--- src/rtl/mul4_fitness_scorer.sv ---
`default_nettype none
// ============================================================================
// Module   : mul4_fitness_scorer
// Purpose  : Scores a bit-sliced 2x2 multiplier candidate against the golden
//            product, accumulating matching output bits over a run of beats.
// Revision : 1.0  initial release
// ============================================================================
module mul4_fitness_scorer #(
    parameter int NUM_BEATS = 4,
    parameter int SCORE_W   = 16
) (
    input  logic               clk,
    input  logic               rst,
    input  logic               start,
    input  logic               in_valid,
    output logic               in_ready,
    input  logic [15:0]        a1,
    input  logic [15:0]        a0,
    input  logic [15:0]        b1,
    input  logic [15:0]        b0,
    input  logic [15:0]        y3,
    input  logic [15:0]        y2,
    input  logic [15:0]        y1,
    input  logic [15:0]        y0,
    output logic               busy,
    output logic               done_valid,
    input  logic               done_ready,
    output logic [SCORE_W-1:0] score,
    output logic               perfect
);

    localparam logic [1:0] c_IDLE   = 2'd0;
    localparam logic [1:0] c_RUN    = 2'd1;
    localparam logic [1:0] c_DRAIN  = 2'd2;
    localparam logic [1:0] c_REPORT = 2'd3;

    localparam logic [7:0]         c_LAST_BEAT  = 8'(NUM_BEATS - 1);
    localparam logic [SCORE_W-1:0] c_FULL_SCORE = SCORE_W'(64 * NUM_BEATS);

    logic [1:0]         r_state;
    logic [1:0]         w_state_next;
    logic [7:0]         r_beat_cnt;
    logic [6:0]         r_hits;
    logic [6:0]         w_hits;
    logic               r_s1_valid;
    logic [SCORE_W-1:0] r_acc;
    logic [SCORE_W-1:0] w_acc_sum;
    logic [SCORE_W-1:0] r_score;
    logic               r_perfect;
    logic               w_xfer;
    logic               w_last_xfer;
    logic               w_in_ready;
    logic               w_busy;
    logic               w_done_valid;
    logic [3:0]         w_prod;
    logic [3:0]         w_cand;
    logic [3:0]         w_match;

    // Per lane: golden 2x2 product versus candidate nibble, count equal bits.
    always_comb begin
        w_hits  = '0;
        w_prod  = '0;
        w_cand  = '0;
        w_match = '0;
        for (int i = 0; i < 16; i++) begin
            w_prod  = 4'({a1[i], a0[i]}) * 4'({b1[i], b0[i]});
            w_cand  = {y3[i], y2[i], y1[i], y0[i]};
            w_match = ~(w_prod ^ w_cand);
            for (int k = 0; k < 4; k++) begin
                w_hits = w_hits + 7'(w_match[k]);
            end
        end
    end

    assign w_xfer      = in_valid && w_in_ready;
    assign w_last_xfer = w_xfer && (r_beat_cnt == c_LAST_BEAT);
    assign w_acc_sum   = r_s1_valid ? (r_acc + SCORE_W'(r_hits)) : r_acc;

    always_ff @(posedge clk) begin
        if (rst) begin
            r_state <= c_IDLE;
        end else begin
            r_state <= w_state_next;
        end
    end

    always_comb begin
        w_state_next = r_state;
        case (r_state)
            c_IDLE:   if (start)       w_state_next = c_RUN;
            c_RUN:    if (w_last_xfer) w_state_next = c_DRAIN;
            c_DRAIN:                   w_state_next = c_REPORT;
            c_REPORT: if (done_ready)  w_state_next = c_IDLE;
            default:                   w_state_next = c_IDLE;
        endcase
    end

    // Handshake outputs decode the state register only, so in_ready never
    // depends combinationally on in_valid or done_ready.
    always_comb begin
        w_in_ready   = 1'b0;
        w_busy       = 1'b0;
        w_done_valid = 1'b0;
        case (r_state)
            c_RUN: begin
                w_in_ready = 1'b1;
                w_busy     = 1'b1;
            end
            c_DRAIN:  w_busy       = 1'b1;
            c_REPORT: w_done_valid = 1'b1;
            default: ;
        endcase
    end

    always_ff @(posedge clk) begin
        if (rst) begin
            r_beat_cnt <= '0;
            r_hits     <= '0;
            r_s1_valid <= 1'b0;
            r_acc      <= '0;
            r_score    <= '0;
            r_perfect  <= 1'b0;
        end else begin
            r_s1_valid <= w_xfer;
            if (w_xfer) begin
                r_hits     <= w_hits;
                r_beat_cnt <= r_beat_cnt + 8'd1;
            end
            if (r_state == c_IDLE && start) begin
                r_acc      <= '0;
                r_beat_cnt <= '0;
            end else begin
                r_acc <= w_acc_sum;
            end
            // Result registers only move when a run completes, so they hold
            // through REPORT and across the following IDLE.
            if (r_state == c_DRAIN) begin
                r_score   <= w_acc_sum;
                r_perfect <= (w_acc_sum == c_FULL_SCORE);
            end
        end
    end

    assign in_ready   = w_in_ready;
    assign busy       = w_busy;
    assign done_valid = w_done_valid;
    assign score      = r_score;
    assign perfect    = r_perfect;

endmodule
`default_nettype wire

--- config.mk ---
export PLATFORM = asap7
export DESIGN_NAME = mul4_fitness_scorer
export DESIGN_NICKNAME = d
export VERILOG_FILES = /design/src/rtl/mul4_fitness_scorer.sv
export SDC_FILE = /design/constraint.sdc
export NUM_CORES = 1
export LEC_CHECK = 0
export BUFFER_PORTS_ARGS = -buffer_cell BUFx2_ASAP7_75t_R
export CAP_MARGIN = 20
export CORE_UTILIZATION = 60
export CORNER = BC
export DETAILED_ROUTE_END_ITERATION = 16
export PLACE_DENSITY_LB_ADDON = 0.3
export RECOVER_POWER = 25
export SLEW_MARGIN = 20
export SYNTH_ARGS = -nofsm -noshare
export SYNTH_HDL_FRONTEND = slang
export SYNTH_SLANG_ARGS = --single-unit
export TNS_END_PERCENT = 20
--- constraint.sdc ---
# times in ps, capacitances in fF
create_clock -name clk -period 1180 [get_ports clk]
set_input_delay 59 -clock clk [delete_from_list [all_inputs] [get_ports clk]]
set_output_delay 59 -clock clk [all_outputs]
set_load 2 [all_outputs]
# Yosys cells after proc, flatten, opt, wreduce, memory -nomap -nowiden
# Cells that the tools add are included.
# W data, S select, Z words.
totals:
  latch_bits: 0
  ram_bits: 0
  regBits: 51
  memories: 0
  romBits: 0
  input_bits: 133
  word_cells: 143
  out_inout_bits: 20
op_classes:
  n_bitwise: 32
  order_cmp: 0
  div_mod_pow: 0
  n_eq_ne: 8
  add_sub_neg: 65
  muxes: 8
  n_reduce_logical: 7
  shift: 0
  mul: 16
op_table:
  columns: ["op", "n"]
  rows:
  - ["$add A7 B1 Y7", 57]
  - ["$mul A2 B2 Y4", 16]
  - ["$not A4 Y4", 16]
  - ["$xor A4 B4 Y4", 16]
  - ["$add A16 B7 Y16", 1]
  - ["$eq A16 B9 Y1 const B", 1]
  - ["$mux W16", 1]
  - ["$add A8 B1 Y8 const B", 1]
  - ["$eq A8 B2 Y1 const B", 1]
  - ["$pmux W2 S4", 1]
  - ["$add A6 B1 Y7", 1]
  - ["$add A5 B1 Y6", 1]
  - ["$mux W2", 3]
  - ["$ne A2 B2 Y1 const B", 3]
  - ["$add A4 B1 Y5", 1]
  - ["$add A3 B1 Y4", 1]
  - ["$eq A2 B2 Y1 const B", 2]
  - ["$reduce_or A2 Y1", 2]
  - ["$add A2 B1 Y3", 1]
  - ["$logic_and A1 B1 Y1", 3]
  - ["$mux W1", 3]
  - ["$reduce_and A3 Y1", 1]
  - ["$add A1 B1 Y2", 1]
  - ["$eq A2 B1 Y1 const B", 1]
  - ["$logic_not A2 Y1", 1]

# Depth between registers and ports, before layout
# Gate-level depths: netlist of the first run.
logic_depth:
  depth_word: 66
  mapped_depth: 25
  depth_no_buf: 24

# Least setup slack after synthesis of the first run
# Ideal clock, no wire load.
synth_path:
  path_type: "input-to-reg"
  startpoint: "input a1[15]"
  endpoint: "register r_hits[4]"
  n_path_buf: 0
  slack_ps: 517.0
  arrival_time_ps: 652.9
  path_stages: 22
  setup_ps: 10.1
  t_required_ps: 1169.9
  cell_sequence: "AND2x2 > XNOR2x2 > XNOR2x2 > FAx1 > INVx1 > FAx1 > INVx1 > FAx1 > FAx1 > FAx1 > INVx1 > FAx1 > INVx1 > FAx1 > INVx1 > FAx1 > NOR2x1 > FAx1 > AO21x1 > MAJx2 > XNOR2x2 > OA211x2"
synth_between:
  elab_chain_cells: 6
synth_lines:
  columns: ["element", "line", "rtl"]
  rows:
  - ["from (decl)", "17", "input logic [15:0] a1,"]
  - ["$mul A2 B2 Y4 *", "66", "w_prod = 4'({a1[i], a0[i]}) * 4'({b1[i], b0[i]});"]
  - ["$xor A4 B4 Y4 *", "68", "w_match = ~(w_prod ^ w_cand);"]
  - ["$not A4 Y4 *", "68", null]
  - ["$add A7 B1 Y7 (2 in a row)", "70", "w_hits = w_hits + 7'(w_match[k]);"]
  - ["$add A7 B1 Y7 *", "70", null]
  - ["to (signal assigned)", "126", "r_hits <= w_hits;"]
  - ["to (decl)", "43", "logic [6:0] r_hits;"]
# Mark *: on every way between the ends. The rest lies on a longest branch, timed or not.
# A chain may end at the register's enable or synchronous reset.

# Worst setup path after layout of the first run
layout_path:
  startpoint: "input b1[0]"
  endpoint: "register r_hits[5]"
layout_between:
  elab_chain_cells: 66
layout_lines:
  columns: ["element", "line", "rtl"]
  rows:
  - ["from (decl)", "19", "input logic [15:0] b1,"]
  - ["$mul A2 B2 Y4 *", "66", null]
  - ["$xor A4 B4 Y4 *", "68", null]
  - ["$not A4 Y4 *", "68", null]
  - ["$add A1 B1 Y2", "70", null]
  - ["$add A2 B1 Y3", "70", null]
  - ["$add A3 B1 Y4 *", "70", null]
  - ["$add A4 B1 Y5 *", "70", null]
  - ["$add A5 B1 Y6 *", "70", null]
  - ["$add A6 B1 Y7 *", "70", null]
  - ["$add A7 B1 Y7 * (57 in a row)", "70", null]
# Marked as above.

==> qor.txt, run 1 <==
status: finished clean
ys flop type: DFFHQNx1
WS Path Type: in2reg
worst hold-check path type: in2reg
Reg-to-Reg End: r_beat_cnt[7]
Die X-Extent: 13.4 microns
Layout area overhead: 17.3%
WHS Endpoint: r_hits[6]
Clock Latency Late Sink: 45 ps
compound-gate portion of the synthesized area: 0.118
clock slew at reported path FFs: 22 ps
worst path bufs/invs: 3
Critical Path Source: b1[0]
synthesized area: 78.0 sq um
critical path's top delay family: adder cells
number of max-cap violations: 0
Seq. cell area: 14.9 sq um
Starting Density: 0.621
vias in the first global route: 5761
Final Critical Period: 681 ps
Post-CTS Setup Repair Bufs: 0
R2R depth: 7
RSZ-0062 raised after global routing: false
syn_nets: 796
register bit total from synthesis: 51
routed wl M3: 757 microns
Placed Area: 89.9 sq um
Max clock buf depth: 2
Die ar.: 180 sq um
hold depth: 2
Sink Count: 51
# nets final: 936
number of port buffers: 152
DR vias: 5306
die height: 13.4 microns
Place WS: 446 ps
synth unique cells: 39
Setup Skew: 3.86 ps
CTS root buf: BUFx4
I/O pin count: 153
Seq/Total Area, Yosys: 0.191
Final Slew Violations: 0
Slowest-stage cell, CP: FAx1
Post-Route Setup TNS: 0 ps
fill count: 674
top layer in use: M5
CP dominant cell by count: FAx1
post-synthesis simple-gate area fraction: 0.235
M2 Wirelength: 438 microns
Slew headroom: 0.682
Routed WL: 1430 microns
crit path setup slack, layout: 499 ps
Antenna Violating Nets Remaining: 0
post-synthesis xor/xnor area fraction: 0.232
cells after synthesis: 608
Ys Warns: 1
main combinational cell family by area after synthesis: simple AND/OR/NAND/NOR gates
CP endpoint kind: flip-flop
diodes inserted: 0
f_max: 1.47 GHz
crit-path max FO: 6
hold_buf cts: 0
Post-Syn Area per Cell: 0.128 sq um
design area: 91.4 sq um
pin count of the biggest net entering global routing: 24
WP data arrival: 717 ps
hold_sp: rst
Cell Chain, Critical Path: BUFx2, AND2x2, XNOR2x2, XNOR2x2, FAx1, FAx1, FAx1, FAx1, FAx1, FAx1, INVx1, FAx1, INVx1, FAx1, OR2x2, AND2x2, AO221x1, AO211x2, AND3x1, AO221x1
final hold violation count: 0
routed length on M4: 137 microns
Detailed Route Iter0 Violations: 80
WP data required: 1216 ps
adder and majority gate portion of the synthesized area: 0.152
first-pass GRT wire length: 2410 microns
area of the multi-input gates: 57.6 sq um
R2R Setup Slk: 892 ps
Num CTS Buffers: 5
CTS tree: done
post_cts resized: 0
ratio of cells with drive above 1 in the final layout: 0.514
H-tree depth reported by CTS: 2
Tot GR Track Use: 0.101
asr flop ratio synth: 0
hpwl dp: 1310 microns
period utilization: 0.578
routed vias/inst: 6.39
CORE AREA: 126 sq um
drt wl/cell: 1.72 microns
GRT overflow: 0
DRC violations left: 0
Critical Path Source Type: input port
gpl congestion: 0.544
worst slew pin tran: 102 ps
final setup fails: 0
reg2reg start: r_state[1]
Pre-antenna DRT Iters: 4
number of cell rows: 41
CP peak stage delay: 69 ps
[how the worst max path moves through the flow]
stage	endpoint	depth (start not counted)
3_5_place_dp	r_hits[5]	20
3_3_place_gp	r_hits[5]	21
4_1_cts	r_hits[5]	20
6_report	r_hits[5]	20
5_1_grt	r_hits[5]	20
2_1_floorplan	r_hits[4]	22
[cell families (layout without fill, tap and decap cells)]
group           Yosys count  in the layout
flops                    51             51
xor+xnor                113            113
buf+inv                 110            251
compound gates           75             75
simple gates            199            199
fa+ha+maj                60             60
[flip-flops by register name, summed over array words and instances, names as in the netlist]
name	cells
r_acc	16
r_hits	7
r_beat_cnt	8
r_state	2
score	16
perfect	1
r_s1_valid	1
[per-stage QoR]
step	hold WS, ps	utilization	std cells
after global placement	47.0	0.716	823
after detailed placement	47.7	0.716	823
after floorplan	45.9	-	608
after CTS	31.9	0.729	831
final	32.3	0.728	831
after global routing	33.1	0.728	831
[synthesized netlist by cell type (3+ instances only)]
cell type / n / area share
AND2x2: 56 / 0.063
AND3x1: 30 / 0.034
AND4x1: 12 / 0.016
AO21x1: 19 / 0.021
AO221x1: 3 / 0.0056
AOI211x1: 4 / 0.0090
AOI21x1: 5 / 0.0075
BUFx2: 14 / 0.013
BUFx3: 4 / 0.0045
DFFHQNx1: 51 / 0.19
FAx1: 55 / 0.14
INVx1: 90 / 0.050
MAJx2: 5 / 0.0084
NAND2x1: 45 / 0.050
NOR2x1: 19 / 0.021
NOR3x1: 3 / 0.0062
OA211x2: 21 / 0.031
OA21x2: 7 / 0.0092
OAI21x1: 4 / 0.0060
OR2x2: 8 / 0.0090
OR3x1: 15 / 0.017
OR4x1: 4 / 0.0052
XNOR2x2: 85 / 0.17
XOR2x2: 28 / 0.058
[routing by layer]
metal | GRT usage | up-vias
M6 | 0 | 0
M4 | 0.0421 | 93
M3 | 0.224 | 273
M5 | 0.0405 | 0
M7 | 0 | -
M1 | - | 2095
M2 | 0.183 | 2845
[layout make-up]
| cell class | instances | area share |
|---|---|---|
| Inverter | 91 | 0.0435 |
| Tap cell | 82 | 0.0261 |
| Clock inverter | 1 | 0.00383 |
| Clock buffer | 7 | 0.0129 |
| Sequential cell | 51 | 0.163 |
| Timing Repair Buffer | 152 | 0.121 |
| Multi-Input combinational cell | 447 | 0.630 |
[worst reg2reg max path: cells and delay by family (launching register included)]
family,cells,stage delay (ps)
simple gates,5,166
flops,1,55
buf+inv,1,38
xor+xnor,1,25
[layout by cell type, fill, tap and decap left out, drive strengths merged]
cell type    n
AO221        4
OA211       21
OA22         2
OR2          8
AND3        30
OA31         2
AO31         2
NAND2       46
AOI211       4
AND4        12
OR4          4
OAI22        2
FA          55
OR3         15
MAJ          5
AND5         2
CKINVDC      1
OA221        1
AOI21        5
NOR3         3
INV         91
OAI21        4
NAND3        1
XOR2        28
OA21         7
DFFHQN      51
NOR2        20
AND2        58
AO211        1
AO21        20
BUF        159
XNOR2       85
Power of run 1 is left out: the tool's default activity adds up to more than one toggle a clock period on the data nets, which glitch-free logic cannot reach.
==> run 2, diff against run 1 <==
- CORE_UTILIZATION: 60 -> 56
- clock period: 1180 -> 630 ps (I/O delays scaled with it)
==> qor.txt, run 2 (synthesis gave the netlist of run 1 again) <==
Detailed Route Iter0 Violations: 77
CP endpoint kind: flip-flop
crit-path max FO: 5
hold_buf cts: 0
WP data arrival: 634 ps
Setup Skew: 2.87 ps
post_cts resized: 0
GRT overflow: 0
# nets final: 999
WP data required: 666 ps
vias in the first global route: 5837
clock slew at reported path FFs: 21 ps
worst hold-check path type: in2reg
I/O pin count: 153
Slowest-stage cell, CP: FAx1
Final Critical Period: 598 ps
final hold violation count: 0
Tot GR Track Use: 0.0955
Sink Count: 51
Clock Latency Late Sink: 44 ps
fill count: 675
Reg-to-Reg End: perfect
number of max-cap violations: 0
DR vias: 5515
CTS root buf: BUFx4
Starting Density: 0.571
Num CTS Buffers: 5
Cell Chain, Critical Path: BUFx2, AND2x2, XNOR2x2, XNOR2x2, FAx1, INVx1, FAx1, FAx1, FAx1, FAx1, INVx1, FAx1, INVx1, FAx1, INVx1, FAx1, BUFx3, OA31x2, AO221x1, AO211x2, AND3x1, AO221x1
period utilization: 0.949
commonest non-fill, non-tap cell in the layout: BUFx2
design area: 96.5 sq um
routed vias/inst: 6.14
Max clock buf depth: 2
Routed WL: 1430 microns
Slew headroom: 0.691
Pre-antenna DRT Iters: 3
critical path's top delay family: adder cells
gpl congestion: 0.550
WHS Endpoint: r_hits[6]
Critical Path Source Type: input port
Die ar.: 190 sq um
H-tree depth reported by CTS: 2
Place WS: -53.5 ps
number of cell rows: 43
first-pass GRT wire length: 2460 microns
CP dominant cell by count: FAx1
hold depth: 2
most frequent cells in the layout: 152 x BUFx2, 90 x INVx1, 85 x XNOR2x2, 63 x BUFx3, 56 x AND2x2
Layout area overhead: 23.7%
Die X-Extent: 13.8 microns
drt wl/cell: 1.59 microns
Layout Utilization: 0.706
status: finished clean
die height: 13.8 microns
Antenna Violating Nets Remaining: 0
crit path setup slack, layout: 31.9 ps
ratio of cells with drive above 1 in the final layout: 0.553
CTS tree: done
worst slew pin tran: 98.9 ps
Placed Area: 95.3 sq um
number of port buffers: 152
R2R depth: 11
worst path bufs/invs: 6
diodes inserted: 0
DRC violations left: 0
CORE AREA: 137 sq um
hpwl dp: 1320 microns
pin count of the biggest net entering global routing: 24
R2R Setup Slk: 348 ps
WS Path Type: in2reg
Final Slew Violations: 0
reg2reg start: r_hits[0]
final setup fails: 0
CP peak stage delay: 58 ps
hold_sp: rst
f_max: 1.67 GHz
run 2: changes by cell type in the layout (fill, tap and decap cells not counted), sizes merged:
| cell | before | now |
|---|---|---|
| CKINVDC | 1 | 0 |
| BUF | 159 | 221 |
| INV | 91 | 93 |
run 2: layer usage:
| metal | track usage | wire (microns) |
|---|---|---|
| M6 | 0 | 0 |
| M3 | 0.203 | 722 |
| M4 | 0.0406 | 150 |
| M5 | 0.0396 | 92 |
| M7 | 0 | 0 |
| M2 | 0.183 | 462 |
run 2: area by class of cell:
class | instances | area (sq um) | share of cell area
Timing Repair Buffer | 215 | 16.6 | 0.172
Clock buffer | 6 | 0.744 | 0.00771
Inverter | 91 | 3.99 | 0.0414
Clock inverter | 2 | 0.175 | 0.00181
Sequential cell | 51 | 14.9 | 0.154
Tap cell | 86 | 2.51 | 0.0260
Multi-Input combinational cell | 447 | 57.6 | 0.597
run 2: worst max-delay path by stage:
stage               slack [ps]  startpoint  cells after the start        end
floorplan                   -6      a1[15]                     22  r_hits[4]
global placement           -42      a1[15]                     25  r_hits[5]
detailed placement         -53      b0[15]                     25  r_hits[5]
CTS                          6       a0[9]                     21  r_hits[5]
global route              -0.6       a0[9]                     22  r_hits[5]
finish                      32       a0[9]                     22  r_hits[5]
run 2: what timing repair did:
item / CTS / global route
setup buffers: 2 / 1
pin swaps: 1 / 1
endpoints found under the setup margin: 1 / 5
gates cloned: 0 / 0
run 2: per-stage QoR:
| stage | std cells | hold WS, ps | TNS, ps |
|---|---|---|---|
| after floorplan | 608 | 42.8 | -10.2 |
| after global placement | 887 | 47.5 | -177 |
| after detailed placement | 887 | 48.2 | -241 |
| after CTS | 897 | 3.79 | 0 |
| after global routing | 898 | 4.38 | -0.553 |
| final | 898 | 4.11 | 0 |
Power of run 2 is left out for the same reason.
